## src/rtl/address_decoder_prog_if.sv

```systemverilog
// Bus-cycle and window-configuration signals for the PET address decoder.
// The slave side is the decoder; the master side is the bus sequencer / CPU glue.
interface address_decoder_prog_if #(
    parameter int ADDR_WIDTH  = 17,
    parameter int NUM_WINDOWS = 4,
    parameter int WAIT_WIDTH  = 3,
    parameter int IDX_W       = 2
);
    logic                   strobe;
    logic [ADDR_WIDTH-1:0]  addr;
    logic                   rw_b;
    logic                   cfg_we;
    logic [IDX_W-1:0]       cfg_sel;
    logic [ADDR_WIDTH-1:0]  cfg_base;
    logic [ADDR_WIDTH-1:0]  cfg_mask;
    logic [4:0]             cfg_attr;
    logic [WAIT_WIDTH-1:0]  cfg_wait;
    logic                   ram_enable;
    logic                   pia1_enable;
    logic                   pia2_enable;
    logic                   via_enable;
    logic                   crtc_enable;
    logic                   io_enable;
    logic                   ext_enable;
    logic                   mirror_enable;
    logic                   write_enable;
    logic [NUM_WINDOWS-1:0] window_hit;
    logic                   busy;
    logic                   ready;

    modport master (
        output strobe, addr, rw_b, cfg_we, cfg_sel, cfg_base, cfg_mask, cfg_attr, cfg_wait,
        input  ram_enable, pia1_enable, pia2_enable, via_enable, crtc_enable, io_enable,
               ext_enable, mirror_enable, write_enable, window_hit, busy, ready
    );

    modport slave (
        input  strobe, addr, rw_b, cfg_we, cfg_sel, cfg_base, cfg_mask, cfg_attr, cfg_wait,
        output ram_enable, pia1_enable, pia2_enable, via_enable, crtc_enable, io_enable,
               ext_enable, mirror_enable, write_enable, window_hit, busy, ready
    );
endinterface

```

## src/rtl/address_decoder_prog.sv

```systemverilog
// Registered PET memory-map decoder with programmable override windows and
// per-region wait-state sequencing (IDLE -> WAIT -> DONE, one-cycle ready).
module address_decoder_prog #(
    parameter int ADDR_WIDTH  = 17,
    parameter int NUM_WINDOWS = 4,
    parameter int WAIT_WIDTH  = 3,
    parameter int IO_WAIT     = 2,
    parameter int IDX_W       = 2
) (
    input  logic                 clk,
    input  logic                 reset_b,
    address_decoder_prog_if.slave bus
);
    typedef enum logic [1:0] {S_IDLE, S_WAIT, S_DONE} state_t;

    logic [NUM_WINDOWS-1:0] win_match;
    logic [3:0]             win_attr [NUM_WINDOWS];
    logic [WAIT_WIDTH-1:0]  win_wait [NUM_WINDOWS];
    logic                   cfg_sel_ok;

    assign cfg_sel_ok = ({1'b0, bus.cfg_sel} < (IDX_W+1)'(NUM_WINDOWS));

    // attr storage keeps {ram, permit_write, mirror, ext}; valid lives in its own reset flop
    genvar gi;
    generate
        for (gi = 0; gi < NUM_WINDOWS; gi++) begin : g_win
            logic                  valid_reg;
            logic [ADDR_WIDTH-1:0] base_reg;
            logic [ADDR_WIDTH-1:0] mask_reg;
            logic [3:0]            attr_reg;
            logic [WAIT_WIDTH-1:0] wait_reg;
            logic                  wr_en;

            assign wr_en = bus.cfg_we && cfg_sel_ok && (bus.cfg_sel == IDX_W'(gi));

            always_ff @(posedge clk or negedge reset_b) begin
                if (!reset_b)
                    valid_reg <= 1'b0;
                else if (wr_en)
                    valid_reg <= bus.cfg_attr[4];
            end

            always_ff @(posedge clk) begin
                if (wr_en) begin
                    base_reg <= bus.cfg_base;
                    mask_reg <= bus.cfg_mask;
                    attr_reg <= bus.cfg_attr[3:0];
                    wait_reg <= bus.cfg_wait;
                end
            end

            assign win_match[gi] = valid_reg && ((bus.addr & mask_reg) == (base_reg & mask_reg));
            assign win_attr[gi]  = attr_reg;
            assign win_wait[gi]  = wait_reg;
        end
    endgenerate

    logic                   dec_ram, dec_wr, dec_mirror, dec_ext;
    logic                   dec_pia1, dec_pia2, dec_via, dec_crtc;
    logic [WAIT_WIDTH-1:0]  dec_wait;
    logic [NUM_WINDOWS-1:0] dec_hit;

    always_comb begin
        dec_ram    = 1'b0;
        dec_wr     = 1'b0;
        dec_mirror = 1'b0;
        dec_ext    = 1'b0;
        dec_pia1   = 1'b0;
        dec_pia2   = 1'b0;
        dec_via    = 1'b0;
        dec_crtc   = 1'b0;
        dec_wait   = '0;
        dec_hit    = '0;
        if (|win_match) begin
            // isolate the lowest set bit: that window wins
            dec_hit = win_match & (~win_match + NUM_WINDOWS'(1));
            for (int i = NUM_WINDOWS - 1; i >= 0; i--) begin
                if (win_match[i]) begin
                    dec_ram    = win_attr[i][3];
                    dec_wr     = win_attr[i][2];
                    dec_mirror = win_attr[i][1];
                    dec_ext    = win_attr[i][0];
                    dec_wait   = win_wait[i];
                end
            end
        end else if (|bus.addr[ADDR_WIDTH-1:16]) begin
            dec_ram = 1'b1;
        end else if (!bus.addr[15]) begin
            dec_ram = 1'b1;
            dec_wr  = 1'b1;
        end else if (bus.addr[15:12] == 4'h8) begin
            dec_ram    = 1'b1;
            dec_wr     = 1'b1;
            dec_mirror = 1'b1;
        end else if (bus.addr[15:8] == 8'hE8) begin
            dec_wr   = 1'b1;
            dec_wait = WAIT_WIDTH'(IO_WAIT);
            case (bus.addr[7:4])
                4'h0: begin
                    dec_ram  = 1'b1;
                    dec_wait = '0;
                end
                4'h1:                   dec_pia1 = 1'b1;
                4'h2, 4'h3:             dec_pia2 = 1'b1;
                4'h4, 4'h5, 4'h6, 4'h7: dec_via  = 1'b1;
                default:                dec_crtc = 1'b1;
            endcase
        end else begin
            dec_ram = 1'b1;
        end
    end

    state_t                 state_reg;
    logic [WAIT_WIDTH-1:0]  cnt_reg;
    logic                   ram_reg, pia1_reg, pia2_reg, via_reg, crtc_reg;
    logic                   io_reg, ext_reg, mirror_reg, we_reg, busy_reg, ready_reg;
    logic [NUM_WINDOWS-1:0] hit_reg;

    always_ff @(posedge clk or negedge reset_b) begin
        if (!reset_b) begin
            state_reg  <= S_IDLE;
            cnt_reg    <= '0;
            ram_reg    <= 1'b0;
            pia1_reg   <= 1'b0;
            pia2_reg   <= 1'b0;
            via_reg    <= 1'b0;
            crtc_reg   <= 1'b0;
            io_reg     <= 1'b0;
            ext_reg    <= 1'b0;
            mirror_reg <= 1'b0;
            we_reg     <= 1'b0;
            hit_reg    <= '0;
            busy_reg   <= 1'b0;
            ready_reg  <= 1'b0;
        end else begin
            case (state_reg)
                S_IDLE: begin
                    if (bus.strobe) begin
                        ram_reg    <= dec_ram;
                        pia1_reg   <= dec_pia1;
                        pia2_reg   <= dec_pia2;
                        via_reg    <= dec_via;
                        crtc_reg   <= dec_crtc;
                        io_reg     <= dec_pia1 | dec_pia2 | dec_via | dec_crtc;
                        ext_reg    <= dec_ext;
                        mirror_reg <= dec_mirror;
                        we_reg     <= dec_wr & ~bus.rw_b;
                        hit_reg    <= dec_hit;
                        busy_reg   <= 1'b1;
                        if (dec_wait != '0) begin
                            state_reg <= S_WAIT;
                            cnt_reg   <= dec_wait - WAIT_WIDTH'(1);
                        end else begin
                            state_reg <= S_DONE;
                            ready_reg <= 1'b1;
                        end
                    end
                end
                S_WAIT: begin
                    if (cnt_reg == '0) begin
                        state_reg <= S_DONE;
                        ready_reg <= 1'b1;
                    end else begin
                        cnt_reg <= cnt_reg - WAIT_WIDTH'(1);
                    end
                end
                S_DONE: begin
                    state_reg  <= S_IDLE;
                    ram_reg    <= 1'b0;
                    pia1_reg   <= 1'b0;
                    pia2_reg   <= 1'b0;
                    via_reg    <= 1'b0;
                    crtc_reg   <= 1'b0;
                    io_reg     <= 1'b0;
                    ext_reg    <= 1'b0;
                    mirror_reg <= 1'b0;
                    we_reg     <= 1'b0;
                    hit_reg    <= '0;
                    busy_reg   <= 1'b0;
                    ready_reg  <= 1'b0;
                end
                default: state_reg <= S_IDLE;
            endcase
        end
    end

    assign bus.ram_enable    = ram_reg;
    assign bus.pia1_enable   = pia1_reg;
    assign bus.pia2_enable   = pia2_reg;
    assign bus.via_enable    = via_reg;
    assign bus.crtc_enable   = crtc_reg;
    assign bus.io_enable     = io_reg;
    assign bus.ext_enable    = ext_reg;
    assign bus.mirror_enable = mirror_reg;
    assign bus.write_enable  = we_reg;
    assign bus.window_hit    = hit_reg;
    assign bus.busy          = busy_reg;
    assign bus.ready         = ready_reg;
endmodule

```

## src/flat_wrapper.sv

```systemverilog
// flat-port wrapper written by rule: the top's interface ports become plain ports
module address_decoder_prog_flat 
#(
    parameter int ADDR_WIDTH  = 17,
    parameter int NUM_WINDOWS = 4,
    parameter int WAIT_WIDTH  = 3,
    parameter int IO_WAIT     = 2,
    parameter int IDX_W       = 2
)
  (clk, reset_b, bus_strobe, bus_addr, bus_rw_b, bus_cfg_we, bus_cfg_sel, bus_cfg_base, bus_cfg_mask, bus_cfg_attr, bus_cfg_wait, bus_ram_enable, bus_pia1_enable, bus_pia2_enable, bus_via_enable, bus_crtc_enable, bus_io_enable, bus_ext_enable, bus_mirror_enable, bus_write_enable, bus_window_hit, bus_busy, bus_ready);
  address_decoder_prog_if #(.ADDR_WIDTH(ADDR_WIDTH), .NUM_WINDOWS(NUM_WINDOWS), .WAIT_WIDTH(WAIT_WIDTH), .IDX_W(IDX_W)) bus_i ();
  input  logic clk;
  input  logic reset_b;
  input wire logic [$bits(bus_i.strobe)-1:0] bus_strobe;
  input wire logic [$bits(bus_i.addr)-1:0] bus_addr;
  input wire logic [$bits(bus_i.rw_b)-1:0] bus_rw_b;
  input wire logic [$bits(bus_i.cfg_we)-1:0] bus_cfg_we;
  input wire logic [$bits(bus_i.cfg_sel)-1:0] bus_cfg_sel;
  input wire logic [$bits(bus_i.cfg_base)-1:0] bus_cfg_base;
  input wire logic [$bits(bus_i.cfg_mask)-1:0] bus_cfg_mask;
  input wire logic [$bits(bus_i.cfg_attr)-1:0] bus_cfg_attr;
  input wire logic [$bits(bus_i.cfg_wait)-1:0] bus_cfg_wait;
  output wire logic [$bits(bus_i.ram_enable)-1:0] bus_ram_enable;
  output wire logic [$bits(bus_i.pia1_enable)-1:0] bus_pia1_enable;
  output wire logic [$bits(bus_i.pia2_enable)-1:0] bus_pia2_enable;
  output wire logic [$bits(bus_i.via_enable)-1:0] bus_via_enable;
  output wire logic [$bits(bus_i.crtc_enable)-1:0] bus_crtc_enable;
  output wire logic [$bits(bus_i.io_enable)-1:0] bus_io_enable;
  output wire logic [$bits(bus_i.ext_enable)-1:0] bus_ext_enable;
  output wire logic [$bits(bus_i.mirror_enable)-1:0] bus_mirror_enable;
  output wire logic [$bits(bus_i.write_enable)-1:0] bus_write_enable;
  output wire logic [$bits(bus_i.window_hit)-1:0] bus_window_hit;
  output wire logic [$bits(bus_i.busy)-1:0] bus_busy;
  output wire logic [$bits(bus_i.ready)-1:0] bus_ready;
  assign bus_i.strobe = bus_strobe;
  assign bus_i.addr = bus_addr;
  assign bus_i.rw_b = bus_rw_b;
  assign bus_i.cfg_we = bus_cfg_we;
  assign bus_i.cfg_sel = bus_cfg_sel;
  assign bus_i.cfg_base = bus_cfg_base;
  assign bus_i.cfg_mask = bus_cfg_mask;
  assign bus_i.cfg_attr = bus_cfg_attr;
  assign bus_i.cfg_wait = bus_cfg_wait;
  assign bus_ram_enable = bus_i.ram_enable;
  assign bus_pia1_enable = bus_i.pia1_enable;
  assign bus_pia2_enable = bus_i.pia2_enable;
  assign bus_via_enable = bus_i.via_enable;
  assign bus_crtc_enable = bus_i.crtc_enable;
  assign bus_io_enable = bus_i.io_enable;
  assign bus_ext_enable = bus_i.ext_enable;
  assign bus_mirror_enable = bus_i.mirror_enable;
  assign bus_write_enable = bus_i.write_enable;
  assign bus_window_hit = bus_i.window_hit;
  assign bus_busy = bus_i.busy;
  assign bus_ready = bus_i.ready;
  address_decoder_prog #(.ADDR_WIDTH(ADDR_WIDTH), .NUM_WINDOWS(NUM_WINDOWS), .WAIT_WIDTH(WAIT_WIDTH), .IO_WAIT(IO_WAIT), .IDX_W(IDX_W)) u_core (.clk(clk), .reset_b(reset_b), .bus(bus_i));
endmodule
```

## config.mk

```make
export PLATFORM = asap7
export DESIGN_NAME = address_decoder_prog_flat
export DESIGN_NICKNAME = d
export VERILOG_FILES = /design/src/rtl/address_decoder_prog_if.sv /design/src/rtl/address_decoder_prog.sv /design/src/flat_wrapper.sv
export SDC_FILE = /design/constraint.sdc
export NUM_CORES = 1
export LEC_CHECK = 0
export BUFFER_PORTS_ARGS = -buffer_cell BUFx2_ASAP7_75t_R
export CORE_MARGIN = 1
export CORE_UTILIZATION = 64
export CORNER = TC
export DETAILED_ROUTE_END_ITERATION = 12
export PLACE_DENSITY = 0.94
export SLEW_MARGIN = 40
export SYNTH_ARGS = -nofsm -noshare
export SYNTH_HDL_FRONTEND = slang
export SYNTH_SLANG_ARGS = --single-unit
```

## constraint.sdc

```tcl
# times in ps, capacitances in fF
create_clock -name clk -period 1082 [get_ports clk]
set_clock_uncertainty 10 [all_clocks]
set_input_delay 54.1 -clock clk [delete_from_list [all_inputs] [get_ports clk]]
set_output_delay 54.1 -clock clk [all_outputs]
set_load 1 [all_outputs]
```

==> implementation parameters, run 1 <==
Parameter                              Value

Outcome
  Status ... finished, final reports clean

Route
  Overall routed net length ... 2460 µm
  Number of vias in the routed layout ... 8102
  1st-iter DRT viols ... 186
  Routed wl M4 ... 272 µm
  WL per Instance ... 2.20 µm
  Drt first pass iters ... 4
  Count of nets left with antenna violations after detail routing ... 0
  Vias per cell ... 7.27
  Wire length on M2 ... 859 µm
  Drc violations ... 0
  M3 Wirelength ... 1260 µm

Timing
  Max_slew headroom ... 35.8%
  Slew of the pin with the lowest slew margin ... 205 ps
  Hold slack final ... 1.70 ps
  Number of setup violations in the final report ... 0
  Worst Slack Setup Final ... 643 ps
  Pins Over Slew Limit ... 0
  Final period demand of the worst path ... 439 ps
  Peak Freq ... 2280 MHz
  TNS Setup ... 0 ps
  Final period utilization ... 40.6%
  RSZ-0062 raised after global routing ... false
  Final Hold Violating Endpoints ... 0

Clock tree
  CTS tree ... built
  Clock slew at reported path FFs ... 20 ps
  Buffer type at the clock tree root ... BUFx4_ASAP7_75t_R
  Number of H-tree levels ... 4
  Setup Buffers After CTS ... 0
  Post-CTS Resized ... 0
  Clock latency on the worst-skew pair ... 86 ps
  CTS Sinks ... 188
  CTS Hold Bufs ... 57
  Clock buffers created by TritonCTS ... 17
  Largest buffer count on any clock path ... 2

Floorplan
  Overall die height ... 15.8 µm
  Area inside the core boundary ... 185 µm²
  X dimension of the die ... 15.8 µm
  Starting density of the core ... 65.7%
  # rows ... 50
  Full die area ... 249 µm²
  Top Ports ... 81

Cells and area
  Net count reported at finish ... 1068
  Post-route cell area ... 142 µm²
  Combined area of the multi-input logic cells ... 58.7 µm²
  Fill cell count ... 740
  Ratio of cells with drive above 1 in the final layout ... 30.3%
  Final cell count without fillers ... 1115
  Flip-flop and latch area ... 56.9 µm²
  Number of antenna diodes ... 0
  Post-Route Utilization ... 76.6%
  Area Growth Syn to Fin ... 16.5%

Power and ir drop
  Cell Pwr Density ... 4320 nW/µm²
  Lkg Pwr ... 114 nW
  Share of power burned in registers ... 46.5%
  Clock share of power ... 29.1%
  Worst vdd ir ... 1750 µV
  Proportion of power drawn by combinational gates ... 24.4%
  Internal power component ... 0.436 mW
  Switching pwr ... 0.176 mW
  Sw frac ... 28.8%
  PnR Total Power ... 0.612 mW

Critical path
  WP data required ... 1138 ps
  Reg-to-reg critical path startpoint ... u_core.g_win[2].base_reg[15]
  Kind of end point of the critical path ... flip-flop
  FF-to-FF path depth ... 10
  Worst Setup Start Kind ... flip-flop
  Crit. Startpoint ... u_core.g_win[2].base_reg[15]
  R2r endpoint ... u_core.cnt_reg[0]
  Critical path fanouts, max ... 7
  Worst path arrival time ... 495 ps
  Worst R2R Setup Slack ... 643 ps
  End of the critical path ... u_core.cnt_reg[0]
  Crit Path Category ... reg2reg

Synth
  Library cell occupying the most area in the post-synthesis netlist ... DFFHQNx1_ASAP7_75t_R
  Async set or reset register ratio after synthesis ... 12.8%
  Dominant register cell in the synthesized netlist ... DFFHQNx1_ASAP7_75t_R
  Count of mapped cells out of synthesis ... 837
  Total of flip-flops plus latches after synthesis ... 188
  Most frequent cell after synthesis ... AO21x1_ASAP7_75t_R
  Synth cell types ... 38
  Yosys top cell area share ... 39.3%
  Simple-gate share of the synthesized area ... 18.1%
  Netlist Area Pre-Place ... 122 µm²
  Synth top area cells ... DFFHQNx1_ASAP7_75t_R (39%), AO21x1_ASAP7_75t_R (13%), NOR2x1_ASAP7_75t_R (13%), DFFASRHQNx1_ASAP7_75t_R (7.5%), XOR2x2_ASAP7_75t_R (6.5%)
  Compound-gate portion of the synthesized area ... 20.8%
  Largest family of logic cells by synthesized area ... compound AO/OA/AOI/OAI gates
  Mean cell area of the mapped netlist ... 0.145 µm²
  Ranking of synthesized cells by instance count ... AO21x1_ASAP7_75t_R (182), NOR2x1_ASAP7_75t_R (177), DFFHQNx1_ASAP7_75t_R (164), XOR2x2_ASAP7_75t_R (49), BUFx2_ASAP7_75t_R (39)
  Adder and majority cell fraction of the synthesized area ... 0%
  Area share of xor/xnor cells in the synthesized design ... 9.27%
  Register area share after synthesis ... 46.8%
  Count of yosys warnings during synthesis ... 1

GRT
  Via count of the first global-routing pass ... 7420
  Remaining global-route overflow ... 0
  Global-route wire length before repair ... 3720 µm
  Total global routing track utilization ... 11.8%
  Maximum number of pins on one net before global-route repair ... 85

Run
  Number of max-cap violations ... 0

Placement
  Routability-driven placement congestion ratio ... 0.585
  Quantity of I/O buffers inserted on ports ... 80
  Cell total after placement ... 998
  Worst setup slack before clock tree synthesis ... 633 ps
  DP Wirelength ... 1590 µm
  Total cell area at the placement stage ... 128 µm²

Worst hold path
  Class of the worst hold path ... in2reg
==> critical path, stage by stage (launching register included) <==
cell and delay (ps):
DFFHQNx1_ASAP7_75t_R 66, XOR2x1_ASAP7_75t_R 30, OAI22x1_ASAP7_75t_R 17, OR4x1_ASAP7_75t_R 53, OR3x1_ASAP7_75t_R 59, AND5x2_ASAP7_75t_R 43, AOI21x1_ASAP7_75t_R 19, AND4x2_ASAP7_75t_R 41
OAI22x1_ASAP7_75t_R 28, NAND2x1_ASAP7_75t_R 25, OA21x2_ASAP7_75t_R 24
==> power groups by stage <==
stage                     Sequential [mW]  Combinational [mW]  Clock (mW)
after floorplan                     0.286               0.122           0
after global placement              0.289               0.137           0
after detailed placement            0.290               0.139           0
after CTS                           0.284               0.144       0.177
after global routing                0.286               0.155       0.183
final                               0.285               0.149       0.178
==> kinds of logic after synthesis <==
kind of cell,after synthesis
AO/OA/AOI/OAI,251
XOR/XNOR,69
AND/OR/NAND/NOR,240
buffers and inverters,88
other,1
flip-flops,188
==> area by class of cell <==
type,instances,share of cell area (%)
sequential,188,40.2
tap,100,2.06
inverter,38,1.17
multi-input combinational,560,41.4
tie,24,0.741
clock inverter,8,0.689
timing repair buffer,173,10.3
clock buffer,24,3.49
==> worst min path at each step <==
stage / start / to / slack (ps) / cells past startpoint
6_report: bus_cfg_base[14] / u_core.g_win[0].base_reg[14] / 2 / 3
5_1_grt: bus_cfg_base[14] / u_core.g_win[0].base_reg[14] / -0.02 / 3
4_1_cts: bus_cfg_attr[0] / u_core.g_win[0].attr_reg[0] / 0.1 / 3
3_5_place_dp: u_core.bus.pia1_enable / u_core.bus.pia1_enable / 58 / 2
3_3_place_gp: u_core.bus.window_hit[3] / u_core.bus.window_hit[3] / 58 / 2
2_1_floorplan: reset_b / u_core.bus.busy / 23 / 0
==> cell usage in the layout (no fill, tap or decap), types with 17 or more instances in the layout <==
cell	count
AO21x1_ASAP7_75t_R	182
NOR2x1_ASAP7_75t_R	177
DFFHQNx1_ASAP7_75t_R	164
BUFx2_ASAP7_75t_R	159
XOR2x2_ASAP7_75t_R	49
INVx1_ASAP7_75t_R	38
DFFASRHQNx1_ASAP7_75t_R	24
TIEHIx1_ASAP7_75t_R	24
BUFx10_ASAP7_75t_R	21
OA22x2_ASAP7_75t_R	17
OAI22x1_ASAP7_75t_R	17
==> layer usage <==
metal | global-route usage, % | vias to the layer above | part of all wire [%]
M1 | - | 3107 | -
M2 | 26.6 | 4388 | 35
M3 | 24.7 | 540 | 51
M4 | 3.34 | 67 | 11
M5 | 2.61 | 0 | 2.7
M6 | 0 | 0 | 0
M7 | 0 | - | 0
Power figures use the tool's default switching activity.
==> inputs of run 2 (changes only) <==
- CORE_UTILIZATION: 64 -> 54
- PLACE_DENSITY: 0.94 -> 0.86
- clock period: 1082 -> 358 ps (I/O delays scaled with it)
==> run 2 against run 1 <==
The run now ends with setup timing unresolved; power grew to 3.2 times the previous value; cell area is 15% higher; maximum frequency increased by 11%; clock power rose to 3.1 times the previous value; critical path depth stayed put; combinational power grew to 3.9 times the previous value; sequential share of layout area shrank 5.1 points.
==> implementation parameters, run 2 (synthesis results as in run 1) <==
Parameter                              Value

Outcome
  Status ... finished with violations
  Violations in the final reports ... setup timing

Critical path
  Kind of end point of the critical path ... flip-flop
  Worst Setup Start Kind ... flip-flop
  Reg-to-reg critical path startpoint ... u_core.g_win[2].base_reg[2]
  FF-to-FF path depth ... 10
  Critical path's slowest cell ... DFFHQNx1_ASAP7_75t_R
  Crit Path Category ... reg2reg
  Worst path arrival time ... 451 ps
  WP data required ... 413 ps
  Delay contributed by the slowest stage of the critical path ... 58 ps
  Worst R2R Setup Slack ... -38 ps
  Critical path's most frequent cell ... OAI22x1_ASAP7_75t_R
  R2r endpoint ... u_core.cnt_reg[2]
  Critical-path cell list ... XOR2x2 -> OAI22x1 -> OR4x1 -> OR4x2 -> OA211x2 -> OA22x2 -> AND4x2 -> OAI22x1 -> OAI21x1 -> NAND2x1
  Critical path fanouts, max ... 7

Floorplan
  Area inside the core boundary ... 222 µm²
  Full die area ... 289 µm²
  Starting density of the core ... 54.8%
  # rows ... 55
  X dimension of the die ... 17.0 µm
  Overall die height ... 17.0 µm
  Top Ports ... 81

Clock tree
  Clock latency on the worst-skew pair ... 87 ps
  CTS tree ... built
  Buffer type at the clock tree root ... BUFx4_ASAP7_75t_R
  Clock buffers created by TritonCTS ... 17
  Number of H-tree levels ... 4
  Clock slew at reported path FFs ... 18 ps
  CTS Sinks ... 188
  Largest buffer count on any clock path ... 2

Route
  Drc violations ... 0
  WL per Instance ... 1.86 µm
  Count of nets left with antenna violations after detail routing ... 0
  Overall routed net length ... 2570 µm
  Number of vias in the routed layout ... 9135
  Vias per cell ... 6.61
  Drt first pass iters ... 4
  1st-iter DRT viols ... 141

Power and ir drop
  Lkg Pwr ... 136 nW
  Proportion of power drawn by combinational gates ... 29.0%
  Internal power component ... 1.42 mW
  Share of power burned in registers ... 42.9%
  Cell Pwr Density ... 12200 nW/µm²
  Sw frac ... 28.5%
  Switching pwr ... 0.566 mW
  Clock share of power ... 28.1%
  Worst vdd ir ... 5890 µV

Timing
  Number of setup violations in the final report ... 9
  Worst Slack Setup Final ... -37.8 ps
  Pins Over Slew Limit ... 0
  Max_slew headroom ... 23.3%
  Final period utilization ... 111%
  TNS Setup ... -212 ps
  RSZ-0062 raised after global routing ... true
  Final Hold Violating Endpoints ... 0
  Final period demand of the worst path ... 396 ps
  Peak Freq ... 2530 MHz
  Slew of the pin with the lowest slew margin ... 246 ps

Cells and area
  Most frequent cells in the layout ... BUFx2_ASAP7_75t_R (307), AO21x1_ASAP7_75t_R (182), NOR2x1_ASAP7_75t_R (177)
  Net count reported at finish ... 1324
  Ratio of cells with drive above 1 in the final layout ... 44.7%
  Flip-flop and latch area ... 56.9 µm²
  Number of antenna diodes ... 0
  Fill cell count ... 899
  Combined area of the multi-input logic cells ... 59.1 µm²
  Final cell count without fillers ... 1381
  Area Growth Syn to Fin ... 33.5%
  Post-Route Utilization ... 73.1%
  Most common library cell in the layout ignoring fill and taps ... BUFx2_ASAP7_75t_R
  Post-route cell area ... 162 µm²

Placement
  Cell total after placement ... 1111
  Routability-driven placement congestion ratio ... 0.539
  Total cell area at the placement stage ... 137 µm²
  Quantity of I/O buffers inserted on ports ... 80
  DP Wirelength ... 1610 µm

GRT
  Maximum number of pins on one net before global-route repair ... 85
  Remaining global-route overflow ... 0
  Total global routing track utilization ... 11.0%
  Global-route wire length before repair ... 4100 µm
  Via count of the first global-routing pass ... 8769

Run
  Number of max-cap violations ... 0

Worst hold path
  Hold worst-path end ... u_core.bus.pia2_enable
  Class of the worst hold path ... in2reg
  Startpoint of the lowest-slack hold path ... bus_addr[7]
  Hold Path Cell Cnt ... 5
## run 2: timing repair
item,CTS,global route
hold buffers,223,2
setup endpoints to repair,12,12
endpoints found under the hold margin,208,6
pin swaps,20,11
setup buffers,8,6
gates resized for setup,2,7
## run 2: critical path, delay by kind of cell, from the launching register on
family           cells  cell delay [ps]
AND/OR/NAND/NOR      4              136
XOR/XNOR             1               38
flip-flops           1               58
AO/OA/AOI/OAI        5              132
## run 2: worst max-delay path by stage
stage,from,to,cells past startpoint
2_1_floorplan,u_core.g_win[2].base_reg[1],u_core.cnt_reg[2],11
3_3_place_gp,u_core.g_win[2].base_reg[2],u_core.cnt_reg[2],10
3_5_place_dp,u_core.g_win[2].base_reg[2],u_core.cnt_reg[2],10
4_1_cts,u_core.g_win[2].base_reg[2],u_core.cnt_reg[2],10
5_1_grt,u_core.g_win[2].base_reg[2],u_core.cnt_reg[2],10
6_report,u_core.g_win[2].base_reg[2],u_core.cnt_reg[2],10
## run 2: area by class of cell
class                           count  area share, %
Multi-Input combinational cell    560           36.4
Tap cell                          110           1.97
Sequential cell                   188           35.0
Inverter                           38           1.02
Tie cell                           24          0.646
Timing Repair Buffer              429           20.8
Clock inverter                      9           1.14
Clock buffer                       23           3.04
## run 2: metal layers
metal / GRT usage [%] / vias up / routed length (µm)
M7: 0 / - / 0
M6: 0 / 0 / 0
M5: 2.26 / 0 / 55
M4: 2.76 / 67 / 272
M3: 23.4 / 540 / 1320
M2: 24.9 / 4915 / 918
M1: - / 3613 / -
## run 2: power groups by stage
stage	logic, mW	registers, mW	clock network (mW)
final	0.576	0.852	0.557
after global routing	0.599	0.858	0.578
after CTS	0.563	0.851	0.560
after detailed placement	0.498	0.869	0
after global placement	0.492	0.867	0
after floorplan	0.368	0.863	0
## run 2: through the flow
stage	hold WS, ps	setup slack, ps	power, mW
3_3_place_gp	25.9	-31.9	1.36
6_report	2.50	-37.8	1.99
2_1_floorplan	-13.3	-32.4	1.23
4_1_cts	0.0387	-33.4	1.97
3_5_place_dp	26.4	-38.5	1.37
5_1_grt	0.458	-47.9	2.03
==> inputs of run 3 (changes only) <==
- REMOVE_ABC_BUFFERS: not set -> 1
- SETUP_SLACK_MARGIN: not set -> 5.0
==> run 3 against run 2 <==
The flow still finishes with violations (setup timing); count of clock-buffer cells in the layout increased by 3; critical path type unchanged; global-route usage decreased by 0.090 points; power decreased by 0.16%.
==> implementation parameters, run 3 (synthesis results as in run 1) <==
Parameter                              Value

Worst hold path
  Class of the worst hold path ... in2reg
  Hold Path Cell Cnt ... 4

Cells and area
  Ratio of cells with drive above 1 in the final layout ... 45.8%
  Post-Route Utilization ... 73.9%
  Post-route cell area ... 164 µm²
  Area Growth Syn to Fin ... 34.9%
  Number of antenna diodes ... 0
  Most common library cell in the layout ignoring fill and taps ... BUFx2_ASAP7_75t_R
  Most frequent cells in the layout ... BUFx2_ASAP7_75t_R (310), AO21x1_ASAP7_75t_R (182), NOR2x1_ASAP7_75t_R (177)
  Net count reported at finish ... 1351

Critical path
  Worst Setup Start Kind ... flip-flop
  Crit Path Category ... reg2reg
  Critical path fanouts, max ... 6
  Worst path arrival time ... 461 ps
  WP data required ... 414 ps
  Kind of end point of the critical path ... flip-flop
  FF-to-FF path depth ... 11

Route
  Routed wl M4 ... 265 µm
  Highest metal layer used by the detailed router ... M5
  Number of vias in the routed layout ... 9295
  Vias per cell ... 6.60
  Drc violations ... 0
  Wire length on M2 ... 948 µm
  M3 Wirelength ... 1420 µm
  Drt first pass iters ... 4
  WL per Instance ... 1.91 µm
  1st-iter DRT viols ... 263
  Count of nets left with antenna violations after detail routing ... 0
  Overall routed net length ... 2680 µm

Run
  Number of max-cap violations ... 0

Clock tree
  Largest buffer count on any clock path ... 2
  Buffer type at the clock tree root ... BUFx4_ASAP7_75t_R
  Clock slew at reported path FFs ... 18 ps
  Number of H-tree levels ... 4
  Clock buffers created by TritonCTS ... 17
  CTS Sinks ... 188
  Clock latency on the worst-skew pair ... 87 ps
  CTS tree ... built

Timing
  RSZ-0062 raised after global routing ... true
  Hold slack final ... 0.735 ps
  Final Hold Violating Endpoints ... 0
  Final period utilization ... 113%
  Max_slew headroom ... 42.1%
  Peak Freq ... 2470 MHz
  Final period demand of the worst path ... 405 ps
  Worst Slack Setup Final ... -47.0 ps
  Pins Over Slew Limit ... 0
  TNS Setup ... -307 ps
  Number of setup violations in the final report ... 10
  Slew of the pin with the lowest slew margin ... 185 ps

GRT
  Total global routing track utilization ... 10.9%
  Remaining global-route overflow ... 0
  Global-route wire length before repair ... 4070 µm
  Maximum number of pins on one net before global-route repair ... 85
  Via count of the first global-routing pass ... 8729

Floorplan
  X dimension of the die ... 17.0 µm
  # rows ... 55
  Area inside the core boundary ... 222 µm²
  Top Ports ... 81
  Full die area ... 289 µm²
  Starting density of the core ... 54.8%
  Overall die height ... 17.0 µm

Outcome
  Status ... finished with violations
  Violations in the final reports ... setup timing

Placement
  Total cell area at the placement stage ... 140 µm²
  Worst setup slack before clock tree synthesis ... -46.7 ps
  Routability-driven placement congestion ratio ... 0.578
  DP Wirelength ... 1630 µm
  Quantity of I/O buffers inserted on ports ... 80

Power and ir drop
  Worst vdd ir ... 4850 µV
  Lkg Pwr ... 139 nW
  Cell Pwr Density ... 12100 nW/µm²
==> run 3: path summary, 6_finish.rpt <==
check / slack (ps) / start / endpoint
min in group asynchronous: 15 / reset_b / u_core.bus.busy
hold / removal: 0.7 / bus_cfg_sel[1] / u_core.g_win[2].mask_reg[12]
max in group asynchronous: 286 / reset_b / u_core.g_win[2].valid_reg
setup / recovery: -47 / u_core.g_win[2].base_reg[1] / u_core.cnt_reg[2]
hold reg to reg: 57 / u_core.bus.io_enable / u_core.bus.io_enable
setup reg to reg: -47 / u_core.g_win[2].base_reg[1] / u_core.cnt_reg[2]
==> run 3: area by class of cell <==
cell class | count | area [µm²]
Sequential cell | 188 | 56.9
Clock buffer | 26 | 4.97
Tap cell | 110 | 3.21
Inverter | 38 | 1.66
Multi-Input combinational cell | 560 | 59.2
Clock inverter | 6 | 0.554
Timing Repair Buffer | 456 | 36.6
Tie cell | 24 | 1.05
Fill cell | 928 | 57.9
==> run 3: repair_timing <==
item,4_1_cts,5_1_grt
setup buffers,5,5
hold endpoints to repair,209,20
endpoints found under the setup margin,10,12
resized for setup,4,4
pin swaps,18,6
hold buffers,215,11
==> run 3: per-layer routing <==
| layer | GRT usage (%) | vias to the layer above |
|---|---|---|
| M1 | - | 3669 |
| M4 | 2.83 | 62 |
| M2 | 24.6 | 5000 |
| M7 | 0 | - |
| M6 | 0 | 0 |
| M3 | 23.4 | 564 |
| M5 | 2.02 | 0 |
==> run 3: per-stage QoR <==
step / std cells / power, mW
after floorplan: 810 / 1.22
after global placement: 1137 / 1.38
after detailed placement: 1137 / 1.39
after CTS: 1389 / 1.96
after global routing: 1408 / 2.03
final: 1408 / 1.98
==> run 3: power breakdown <==
group | switching, mW | internal (mW) | total [mW]
Clock | 0.232 | 0.292 | 0.524
Sequential | 0.0871 | 0.764 | 0.851
Combinational | 0.239 | 0.368 | 0.607
Total | 0.558 | 1.42 | 1.98
==> run 3: critical path, cell delays in order, from the launching register on <==
cell	delay (ps)
DFFHQNx1_ASAP7_75t_R	57
XOR2x2_ASAP7_75t_R	39
OAI22x1_ASAP7_75t_R	12
OR4x2_ASAP7_75t_R	52
OR4x2_ASAP7_75t_R	43
OA211x2_ASAP7_75t_R	36
OA22x2_ASAP7_75t_R	29
AND4x2_ASAP7_75t_R	23
OAI22x1_ASAP7_75t_R	32
BUFx3_ASAP7_75t_R	29
OAI21x1_ASAP7_75t_R	11
NAND2x1_ASAP7_75t_R	11
